## src/rtl/mem_arbiter_if.sv

```systemverilog
// rtl/mem_arbiter_if.sv - one master's request/acknowledge port into the memory arbiter
// The master drives the held command; the arbiter answers with a one-cycle ack and read data.
interface mem_arbiter_if #(
   parameter int ADDR_W = 30,
   parameter int DATA_W = 32
);
   logic              req;
   logic              we;
   logic [ADDR_W-1:0] addr;
   logic [DATA_W-1:0] wdata;
   logic              ack;
   logic [DATA_W-1:0] rdata;

   modport master (
      output req,
      output we,
      output addr,
      output wdata,
      input  ack,
      input  rdata
   );

   modport slave (
      input  req,
      input  we,
      input  addr,
      input  wdata,
      output ack,
      output rdata
   );
endinterface

```

## src/rtl/mem_arbiter.sv

```systemverilog
// rtl/mem_arbiter.sv - two-master arbiter onto a single synchronous RAM port
// One access per three cycles: sample/grant in IDLE, drive RAM in ISSUE, ack in RESP.
module mem_arbiter #(
   parameter int ADDR_W     = 30,
   parameter int DATA_W     = 32,
   parameter int FIXED_PRIO = 0
) (
   input  logic              clk,
   input  logic              rst_n,
   mem_arbiter_if.slave      m0,
   mem_arbiter_if.slave      m1,
   output logic              ram_wren,
   output logic [ADDR_W-1:0] ram_address,
   output logic [DATA_W-1:0] ram_data,
   input  logic [DATA_W-1:0] ram_q,
   output logic              busy
);
   localparam logic [1:0] S_IDLE  = 2'd0;
   localparam logic [1:0] S_ISSUE = 2'd1;
   localparam logic [1:0] S_RESP  = 2'd2;

   logic [1:0]        state;
   logic              gnt;
   logic              last_grant;
   logic              cmd_we;
   logic [ADDR_W-1:0] cmd_addr;
   logic [DATA_W-1:0] cmd_wdata;

   logic any_req;
   logic winner;
   logic in_issue;
   logic in_resp;
   logic ack0;
   logic ack1;

   // Contention goes to master 0 in fixed mode, otherwise to whoever was not granted last.
   always_comb begin
      any_req = m0.req | m1.req;
      winner  = 1'b0;
      if (m0.req && m1.req) begin
         winner = (FIXED_PRIO != 0) ? 1'b0 : ~last_grant;
      end else if (m1.req) begin
         winner = 1'b1;
      end
   end

   always_ff @(posedge clk or negedge rst_n) begin
      if (!rst_n) begin
         state      <= S_IDLE;
         gnt        <= 1'b0;
         last_grant <= 1'b1;
         cmd_we     <= 1'b0;
         cmd_addr   <= '0;
         cmd_wdata  <= '0;
      end else begin
         case (state)
            S_IDLE: begin
               if (any_req) begin
                  state      <= S_ISSUE;
                  gnt        <= winner;
                  last_grant <= winner;
                  cmd_we     <= winner ? m1.we    : m0.we;
                  cmd_addr   <= winner ? m1.addr  : m0.addr;
                  cmd_wdata  <= winner ? m1.wdata : m0.wdata;
               end
            end
            S_ISSUE: state <= S_RESP;
            S_RESP:  state <= S_IDLE;
            default: state <= S_IDLE;
         endcase
      end
   end

   // Strobes come from registered state only, so an async reset in ISSUE kills the write at once.
   always_comb begin
      in_issue    = (state == S_ISSUE);
      in_resp     = (state == S_RESP);
      busy        = (state != S_IDLE);
      ram_wren    = in_issue & cmd_we;
      ram_address = cmd_addr;
      ram_data    = cmd_wdata;
      ack0        = in_resp & ~gnt;
      ack1        = in_resp & gnt;
   end

   assign m0.ack   = ack0;
   assign m1.ack   = ack1;
   assign m0.rdata = (ack0 && !cmd_we) ? ram_q : '0;
   assign m1.rdata = (ack1 && !cmd_we) ? ram_q : '0;
endmodule
```

## src/flat_wrapper.sv

```systemverilog
// flat-port wrapper written by rule: the top's interface ports become plain ports
module mem_arbiter_flat 
#(
   parameter int ADDR_W     = 30,
   parameter int DATA_W     = 32,
   parameter int FIXED_PRIO = 0
)
  (clk, rst_n, ram_wren, ram_address, ram_data, ram_q, busy, m0_req, m0_we, m0_addr, m0_wdata, m0_ack, m0_rdata, m1_req, m1_we, m1_addr, m1_wdata, m1_ack, m1_rdata);
  mem_arbiter_if #(.ADDR_W(ADDR_W), .DATA_W(DATA_W)) m0_i ();
  mem_arbiter_if #(.ADDR_W(ADDR_W), .DATA_W(DATA_W)) m1_i ();
  input  logic clk;
  input  logic rst_n;
  output logic ram_wren;
  output logic [ADDR_W-1:0] ram_address;
  output logic [DATA_W-1:0] ram_data;
  input  logic [DATA_W-1:0] ram_q;
  output logic busy;
  input wire logic [$bits(m0_i.req)-1:0] m0_req;
  input wire logic [$bits(m0_i.we)-1:0] m0_we;
  input wire logic [$bits(m0_i.addr)-1:0] m0_addr;
  input wire logic [$bits(m0_i.wdata)-1:0] m0_wdata;
  output wire logic [$bits(m0_i.ack)-1:0] m0_ack;
  output wire logic [$bits(m0_i.rdata)-1:0] m0_rdata;
  input wire logic [$bits(m1_i.req)-1:0] m1_req;
  input wire logic [$bits(m1_i.we)-1:0] m1_we;
  input wire logic [$bits(m1_i.addr)-1:0] m1_addr;
  input wire logic [$bits(m1_i.wdata)-1:0] m1_wdata;
  output wire logic [$bits(m1_i.ack)-1:0] m1_ack;
  output wire logic [$bits(m1_i.rdata)-1:0] m1_rdata;
  assign m0_i.req = m0_req;
  assign m0_i.we = m0_we;
  assign m0_i.addr = m0_addr;
  assign m0_i.wdata = m0_wdata;
  assign m0_ack = m0_i.ack;
  assign m0_rdata = m0_i.rdata;
  assign m1_i.req = m1_req;
  assign m1_i.we = m1_we;
  assign m1_i.addr = m1_addr;
  assign m1_i.wdata = m1_wdata;
  assign m1_ack = m1_i.ack;
  assign m1_rdata = m1_i.rdata;
  mem_arbiter #(.ADDR_W(ADDR_W), .DATA_W(DATA_W), .FIXED_PRIO(FIXED_PRIO)) u_core (.clk(clk), .rst_n(rst_n), .m0(m0_i), .m1(m1_i), .ram_wren(ram_wren), .ram_address(ram_address), .ram_data(ram_data), .ram_q(ram_q), .busy(busy));
endmodule
```

## config.mk

```make
export PLATFORM = ihp-sg13g2
export DESIGN_NAME = mem_arbiter_flat
export DESIGN_NICKNAME = d
export VERILOG_FILES = /design/src/rtl/mem_arbiter_if.sv /design/src/rtl/mem_arbiter.sv /design/src/flat_wrapper.sv
export SDC_FILE = /design/constraint.sdc
export NUM_CORES = 1
export LEC_CHECK = 0
export ABC_AREA = 1
export BUFFER_PORTS_ARGS = -buffer_cell sg13g2_buf_2
export CORE_MARGIN = 22
export CORE_UTILIZATION = 35
export DETAILED_ROUTE_END_ITERATION = 8
export GPL_TIMING_DRIVEN = 0
export PLACE_DENSITY = 0.73
export SLEW_MARGIN = 0
export SYNTH_ARGS = -nofsm -noshare
export SYNTH_HDL_FRONTEND = slang
export SYNTH_SLANG_ARGS = --single-unit
export TNS_END_PERCENT = 50
```

## constraint.sdc

```tcl
create_clock -name clk -period 2.6 [get_ports clk]
set_clock_uncertainty 0.15 [all_clocks]
set_input_delay 0.52 -clock clk [delete_from_list [all_inputs] [get_ports clk]]
set_output_delay 0.52 -clock clk [all_outputs]
set_load 0.01 [all_outputs]
```

==> flow_metrics.py, run 1 <==
metrics = {
    "grt": {
        "gr-total-overflow": 0,
        "grt_antenna_before_repair": 0,
        "grt_max_degree": 17,
        "grt_pass1_wl_um": 37300,
        "grt_usage_pct": 10.1,
        "grt_pass1_vias": 4818,
    },
    "min_path": {
        "hold_path_class": "register to register",
    },
    "setup_path": {
        "startpoint_type": "register",
        "crit_buf_inv": 4,
        "slowest_stage": "dfrbpq_1",
        "end_kind": "output pin",
        "crit_chain": "inv_1, nor3_1, nand2_1, buf_2, buf_1, nor2_1, buf_2",
        "crit_fanout": 8,
        "path_class": "register to output pin",
        "arrival_ns": 1.32,
        "crit_path_max_incr_delay_ns": 0.21,
        "cp_data_required_time_ns": 1.93,
        "cpMostUsedCell": "buf_2",
        "critical_path.top_delay_family": "buffers and inverters",
    },
    "final_layout": {
        "nNetsFinal": 1016,
        "fill_cells": 1156,
        "area.growth.synth_to_final_pct": 56.4,
        "layout_commonest_cell": "buf_2",
        "layout_common_cells": "buf_2, nand3_1, buf_1",
        "diodes": 0,
        "drive_above_1_share_pct": 38.5,
        "stdcell_count": 865,
    },
    "timing": {
        "worst_pin_slew_ns": 0.324,
        "drv_slew": 0,
        "fin_crit_sh_pct": 76.4,
        "hold_viol_final": 0,
        "rsz0062_at_grt": "no",
        "layout_setup_ws_ns": 0.612,
        "slew_headroom_pct": 87.1,
        "period_needed_ns": 1.99,
        "tns_ns": 0,
        "setup_viol_count_final": 0,
        "drv_fanout": 1,
        "fmax_mhz": 503,
    },
    "power_and_ir_drop": {
        "p_leak_nw": 583,
        "peakVddDrop_mv": 18.0,
        "power.density_nw_per_um2": 512,
    },
    "clock_network": {
        "clk_latency_ns": 0.29,
        "cts_tree": "done",
        "clk_path_buf_depth": 2,
        "clkTransAtPathRegs_ns": 0.03,
        "clockRootBuffer": "buf_8",
        "cts.repair.resized": 0,
        "clkSinkCount": 67,
        "htreeDepth": 4,
        "cts_hold_buffers": 0,
        "cts_setup_buffers": 0,
        "cts_buffers": 17,
    },
    "synthesis": {
        "synthMuxAreaShare_pct": 0,
        "netlist_area_um2": 6890,
        "synth_comb_area_leader": "simple AND/OR/NAND/NOR gates",
        "ys_ff_latch": 67,
        "syn_inst": 485,
        "ys_seq_area_share_pct": 47.6,
        "syn_area_per_cell_um2": 14.2,
        "synth_compound_area_share_pct": 0.263,
        "syn_nets": 647,
        "ys_warn_count": 1,
        "synth-xor-area-share_pct": 0,
        "synth.distinct_cells": 15,
        "yosys.area_share.simple_pct": 41.6,
    },
    "placement": {
        "routabilityCongestion": 0.615,
        "portBuffers": 291,
        "dp_cells": 835,
        "dp_hpwl_um": 22100,
        "place_worst_setup_slack_ns": 0.426,
    },
    "floorplan": {
        "num_rows": 36,
        "io_pins": 292,
        "n_tap_cell": 0,
        "die-area_um2": 34000,
        "die_w_um": 184,
        "dieHeight_um": 184,
        "initial_utilization_pct": 36.1,
        "core-area_um2": 19100,
    },
    "routing": {
        "wl_um": 26300,
        "viasPerCell": 5.44,
        "drtIter0Drc": 246,
        "dr.pass1.iters": 5,
        "routedWlPerCell_um": 30.4,
        "drcViolationCount": 0,
        "num_vias": 4706,
        "ant_nets": 0,
    },
    "outcome": {
        "violations": "fanout limit",
        "outcome": "finished, violations left",
    },
    "flow_run": {
        "maxCapViolations": 0,
    },
}
## registers in the layout, summed over array words and instances (netlist names)
signal / count
u_core.ram_data: 32
u_core.ram_address: 30
u_core.state: 2
u_core.cmd_we: 1
u_core.gnt: 1
u_core.last_grant: 1
## report_power, final
group / switching [mW] / internal (mW) / total [mW]
sequential: 0.164 / 2.10 / 2.27
clock: 0.399 / 0.934 / 1.33
combinational: 1.09 / 0.824 / 1.91
total: 1.65 / 3.86 / 5.52
## stage by stage
stage	hold WS [ns]	power, mW	util (%)	area (um^2)
2_1_floorplan	0.120	3.21	-	6890
4_1_cts	0.149	5.55	56.5	10800
3_5_place_dp	0.141	4.20	52.2	9960
3_3_place_gp	0.140	4.06	50.0	9530
5_1_grt	0.168	5.82	56.5	10800
6_report	0.147	5.52	56.5	10800
## kinds of logic after synthesis
| family | after synthesis |
|---|---|
| flops | 67 |
| buf+inv | 86 |
| compound gates | 2 |
| simple gates | 330 |
## path summary, 6_finish.rpt
check / start / end / slack, ns / depth (start not counted)
min in group asynchronous: rst_n / u_core.ram_data[29] / 0.40 / 2
max in group asynchronous: rst_n / u_core.ram_address[19] / 1.11 / 5
hold reg to reg: u_core.state[1] / u_core.state[1] / 0.15 / 1
setup reg to reg: u_core.last_grant / u_core.ram_address[19] / 0.80 / 11
hold / removal: u_core.state[1] / u_core.state[1] / 0.15 / 1
setup / recovery: u_core.state[1] / m0_rdata[28] / 0.61 / 7
## layer usage
metal   part of all wire, %  global-route usage, %  wire length, um  vias to the layer above
Metal1                    -                      -                -                     2470
Metal2                   50                   24.9            13000                     2147
Metal3                   48                   16.5            12600                       87
Metal4                  2.4                 0.0801              630                        2
Metal5                0.061                      0               16                        -
## area by class of cell
cell class                 count  area, um^2  share of cell area, %
sequential                    67        3280                   30.4
timing repair buffer         350        3070                   28.5
multi-input combinational    332        2880                   26.7
clock buffer                  17         749                   6.95
buffer                        48         519                   4.81
inverter                      38         209                   1.94
clock inverter                13        70.8                  0.656
## Yosys cell counts, drive strengths merged
cell / n / share of area, %
inv: 38 / 3.0
buf: 48 / 7.5
nor3: 2 / 0.26
nand2: 70 / 7.4
nand3: 127 / 17
nand4: 63 / 9.9
nor2: 68 / 7.2
dfrbpq: 67 / 48
o21ai: 2 / 0.26
Note: power is estimated with default switching activity, not from simulation.
==> run 2, diff against run 1 <==
PLACE_DENSITY = 0.75   (was 0.73)
clock period = 1.8 ns   (was 2.6 ns; I/O delays follow)
==> flow_metrics.py, run 2 (synthesis gave the netlist of run 1 again) <==
metrics = {
    "grt": {
        "grt_pass1_wl_um": 37200,
        "grt_max_degree": 17,
        "grt_antenna_before_repair": 0,
        "gr-total-overflow": 0,
        "grt_pass1_vias": 4956,
        "grt_usage_pct": 9.97,
    },
    "flow_run": {
        "maxCapViolations": 0,
    },
    "final_layout": {
        "layout_commonest_cell": "buf_2",
        "area.growth.synth_to_final_pct": 57.6,
        "drive_above_1_share_pct": 39.4,
        "stdcell_count": 870,
        "fill_cells": 1088,
        "diodes": 0,
        "nNetsFinal": 1021,
        "layout_common_cells": "buf_2, nand3_1, buf_1",
        "largest_reg_flops": 32,
    },
    "min_path": {
        "min-delay-start": "m0_wdata[3]",
        "whs_endpoint": "u_core.ram_data[3]",
        "hold_path_class": "primary input to register",
        "worstHoldPathCells": 3,
    },
    "clock_network": {
        "clkSinkCount": 67,
        "htreeDepth": 4,
        "clockRootBuffer": "buf_8",
        "cts_buffers": 17,
        "cts_tree": "done",
        "clk_latency_ns": 0.28,
        "clk_path_buf_depth": 2,
        "clkTransAtPathRegs_ns": 0.03,
    },
    "setup_path": {
        "path_class": "register to output pin",
        "rrSetupSlack_ns": 0.20,
        "r2r-end": "u_core.ram_data[28]",
        "rr_worst_depth": 11,
        "r2r_start": "u_core.last_grant",
        "crit_fanout": 8,
        "cp_data_required_time_ns": 1.29,
        "end_kind": "output pin",
        "startpoint_type": "register",
        "arrival_ns": 1.20,
    },
    "power_and_ir_drop": {
        "p_sw_mw": 2.36,
        "p_int_mw": 5.60,
        "peakVddDrop_mv": 22.7,
        "p_leak_nw": 591,
        "clkPwrFrac_pct": 23.9,
        "seqPwrFrac_pct": 41.2,
        "comb_power_share_pct": 34.9,
        "netSwitchingFraction_pct": 29.7,
        "power.density_nw_per_um2": 733,
    },
    "routing": {
        "wl_metal2_um": 12600,
        "routedWlPerCell_um": 30.0,
        "wl_metal4_um": 830,
        "drtIter0Drc": 251,
        "wl_um": 26100,
        "num_vias": 4769,
        "drcViolationCount": 0,
        "ant_nets": 0,
        "route.metal3.wl_um": 12700,
        "dr.pass1.iters": 4,
        "viasPerCell": 5.48,
    },
    "floorplan": {
        "die-area_um2": 34000,
        "initial_utilization_pct": 36.1,
        "n_tap_cell": 0,
        "io_pins": 292,
        "num_rows": 36,
        "dieHeight_um": 184,
        "core-area_um2": 19100,
        "die_w_um": 184,
    },
    "timing": {
        "fmax_mhz": 584,
        "worst_pin_slew_ns": 0.246,
        "setup_viol_count_final": 0,
        "worst_hold_slack_ns": 0.110,
        "drv_fanout": 1,
        "hold_viol_final": 0,
        "slew_headroom_pct": 90.2,
        "period_needed_ns": 1.71,
        "drv_slew": 0,
        "fin_crit_sh_pct": 95.1,
    },
    "placement": {
        "dp_cells": 835,
        "routabilityCongestion": 0.615,
        "dp_hpwl_um": 21900,
        "portBuffers": 291,
    },
    "outcome": {
        "outcome": "finished, violations left",
        "violations": "fanout limit",
    },
}
run 2: layer usage:
metal   part of all wire (%)  vias to the layer above  track usage, %
Metal1                     -                     2480               -
Metal2                    48                     2190            23.4
Metal3                    48                       99            17.1
Metal4                   3.2                        0          0.0934
Metal5                     0                        -               0
run 2: worst max-delay path by stage:
stage / startpoint / endpoint / slack [ns]
after floorplan: u_core.state[1] / m0_rdata[10] / 0.49
after global placement: rst_n / u_core.ram_data[8] / 0.17
after detailed placement: m1_req / u_core.ram_address[14] / -0.30
after CTS: u_core.state[0] / m1_rdata[6] / 0.01
after global routing: u_core.state[0] / m1_rdata[17] / -0.02
final: u_core.state[1] / m0_rdata[3] / 0.09
run 2: timing repair:
item | in CTS | in global routing
setup buffers | 0 | 5
setup endpoints to repair | 64 | 67
pin swaps | 0 | 2
gates resized for setup | 3 | 10
hold buffers | 0 | 0
run 2: power by group through the flow:
stage	registers [mW]	logic (mW)	clock network, mW
after global placement	3.28	2.57	0
final	3.28	2.78	1.90
after floorplan	3.39	1.24	0
after detailed placement	3.28	2.78	0
after global routing	3.32	3.08	1.98
after CTS	3.28	2.78	1.93
run 2: final cells by class:
class | instances | area, um^2 | area share, %
flip-flops and latches | 67 | 3280 | 30.2
multi-input cells | 332 | 2900 | 26.7
repair buffers | 355 | 3130 | 28.8
inverters | 38 | 209 | 1.92
clock inverters | 13 | 70.8 | 0.652
clock buffers | 17 | 749 | 6.90
plain buffers | 48 | 519 | 4.78
run 2: stage by stage:
step           setup slack (ns)  setup TNS [ns]  utilization, %  cell area (um^2)  power [mW]
2_1_floorplan             0.485               0               -              6890        4.63
3_3_place_gp              0.170               0            50.0              9530        5.85
3_5_place_dp             -0.298          -11.55            52.2              9960        6.05
4_1_cts                  0.0112               0            56.6             10800        7.99
5_1_grt                 -0.0248          -0.113            56.9             10900        8.39
6_report                 0.0884               0            56.9             10900        7.96
run 2: worst max-delay path, cell delays in order, from the launching register on:
cell and delay (ns):
dfrbpq_2 0.20, inv_1 0.06, nor3_2 0.12, nand2_2 0.11, buf_2 0.10, buf_1 0.14
nor2_1 0.09, buf_2 0.10
==> run 3, diff against run 2 <==
CAP_MARGIN = 10   (was not set)
CORE_ASPECT_RATIO = 0.6   (was not set)
==> flow_metrics.py, run 3 (synthesis gave the netlist of run 1 again) <==
metrics = {
    "timing": {
        "tns_ns": 0,
        "worst_pin_slew_ns": 0.271,
        "slew_headroom_pct": 89.2,
        "drv_slew": 0,
        "hold_viol_final": 0,
        "layout_setup_ws_ns": 0.0816,
        "drv_fanout": 1,
        "fmax_mhz": 582,
        "setup_viol_count_final": 0,
        "fin_crit_sh_pct": 95.5,
        "period_needed_ns": 1.72,
    },
    "final_layout": {
        "layout_common_cells": "buf_2, nand3_1, buf_1",
        "nNetsFinal": 1018,
        "area.growth.synth_to_final_pct": 57.1,
        "design_area_um2": 10800,
        "largest_reg_flops": 32,
        "diodes": 0,
        "drive_above_1_share_pct": 39.9,
        "stdcell_count": 867,
        "layout_commonest_cell": "buf_2",
    },
    "setup_path": {
        "path_class": "register to output pin",
        "crit_fanout": 8,
        "crit_path_max_incr_delay_ns": 0.22,
        "cp_data_required_time_ns": 1.29,
        "slowest_stage": "dfrbpq_1",
        "crit_chain": "inv_1, nor3_2, nand2_2, buf_2, buf_2, nor2_1, buf_2",
        "cpMostUsedCell": "buf_2",
        "arrival_ns": 1.21,
        "end_kind": "output pin",
        "startpoint_type": "register",
    },
    "routing": {
        "dr.pass1.iters": 4,
        "viasPerCell": 5.36,
        "num_vias": 4651,
        "ant_nets": 0,
        "drcViolationCount": 0,
        "routedWlPerCell_um": 31.4,
        "wl_um": 27200,
        "drtIter0Drc": 192,
    },
    "floorplan": {
        "die_w_um": 225,
        "io_pins": 292,
        "initial_utilization_pct": 36.0,
        "core-area_um2": 19200,
        "dieHeight_um": 153,
        "n_tap_cell": 0,
        "num_rows": 28,
        "die-area_um2": 34400,
    },
    "clock_network": {
        "cts_buffers": 17,
        "clkTransAtPathRegs_ns": 0.03,
        "cts_tree": "done",
        "clkSinkCount": 67,
        "clockRootBuffer": "buf_8",
        "clk_path_buf_depth": 2,
        "clk_latency_ns": 0.29,
        "cts_hold_buffers": 0,
        "htreeDepth": 4,
    },
    "outcome": {
        "outcome": "finished, violations left",
        "violations": "fanout limit",
    },
    "placement": {
        "dpl_cell_area_um2": 9950,
        "dp_cells": 834,
        "portBuffers": 291,
        "place_worst_setup_slack_ns": -0.170,
        "dp_hpwl_um": 23100,
        "routabilityCongestion": 0.661,
    },
    "grt": {
        "gr-total-overflow": 0,
        "grt_antenna_before_repair": 0,
        "grt_pass1_vias": 5017,
        "grt_usage_pct": 10.2,
        "grt_max_degree": 17,
        "grt_pass1_wl_um": 38500,
    },
    "flow_run": {
        "maxCapViolations": 0,
    },
    "power_and_ir_drop": {
        "peakVddDrop_mv": 17.1,
        "power.density_nw_per_um2": 741,
        "p_leak_nw": 592,
        "p_total_mw": 8.03,
    },
    "min_path": {
        "hold_path_class": "primary input to register",
    },
}
run 3: cell count changes in the layout (fill, tap and decap cells not counted), sizes merged:
cell  previous run  this run
buf            420       417
run 3: timing repair:
item	CTS	global route
setup buffers	0	3
gates cloned	0	0
endpoints found under the setup margin	24	67
resized for setup	2	11
run 3: final timing paths:
| check | start | to | slack, ns | cells past startpoint |
|---|---|---|---|---|
| hold / removal | m0_addr[14] | u_core.ram_address[14] | 0.11 | 3 |
| setup / recovery | u_core.state[1] | m0_rdata[19] | 0.08 | 7 |
| hold reg to reg | u_core.last_grant | u_core.last_grant | 0.15 | 2 |
| setup reg to reg | u_core.last_grant | u_core.ram_address[20] | 0.16 | 11 |
| max in group asynchronous | rst_n | u_core.ram_data[4] | 0.51 | 4 |
| min in group asynchronous | rst_n | u_core.ram_data[23] | 0.30 | 2 |
run 3: area by class of cell:
cell class	count	area [um^2]
clock buffer	17	749
timing repair buffer	352	3100
inverter	38	209
fill	1121	8320
clock inverter	13	70.8
multi-input combinational	332	2900
buffer	48	521
sequential	67	3280
run 3: where the power goes:
| part | switching [mW] | total (mW) | internal [mW] |
|---|---|---|---|
| sequential | 0.251 | 3.29 | 3.04 |
| combinational | 1.61 | 2.82 | 1.20 |
| clock | 0.571 | 1.92 | 1.35 |
run 3: worst max-delay path, delay by kind of cell (launching register included):
family / cells / cell delay (ns)
DFF: 1 / 0.22
and+or+nand+nor: 3 / 0.28
buffers and inverters: 4 / 0.41
run 3: layer usage:
metal / vias to the layer above / GRT usage [%] / wire [um]
Metal4: 4 / 0.0643 / 258
Metal1: 2462 / - / -
Metal5: - / 0 / 5
Metal3: 60 / 19.4 / 14200
Metal2: 2125 / 21.4 / 12700
run 3: through the flow:
| stage | hold slack [ns] | utilization, % |
|---|---|---|
| after floorplan | 0.120 | - |
| after global placement | 0.139 | 49.8 |
| after detailed placement | 0.140 | 52.0 |
| after CTS | 0.0866 | 56.3 |
| after global routing | 0.0842 | 56.6 |
| final | 0.105 | 56.6 |
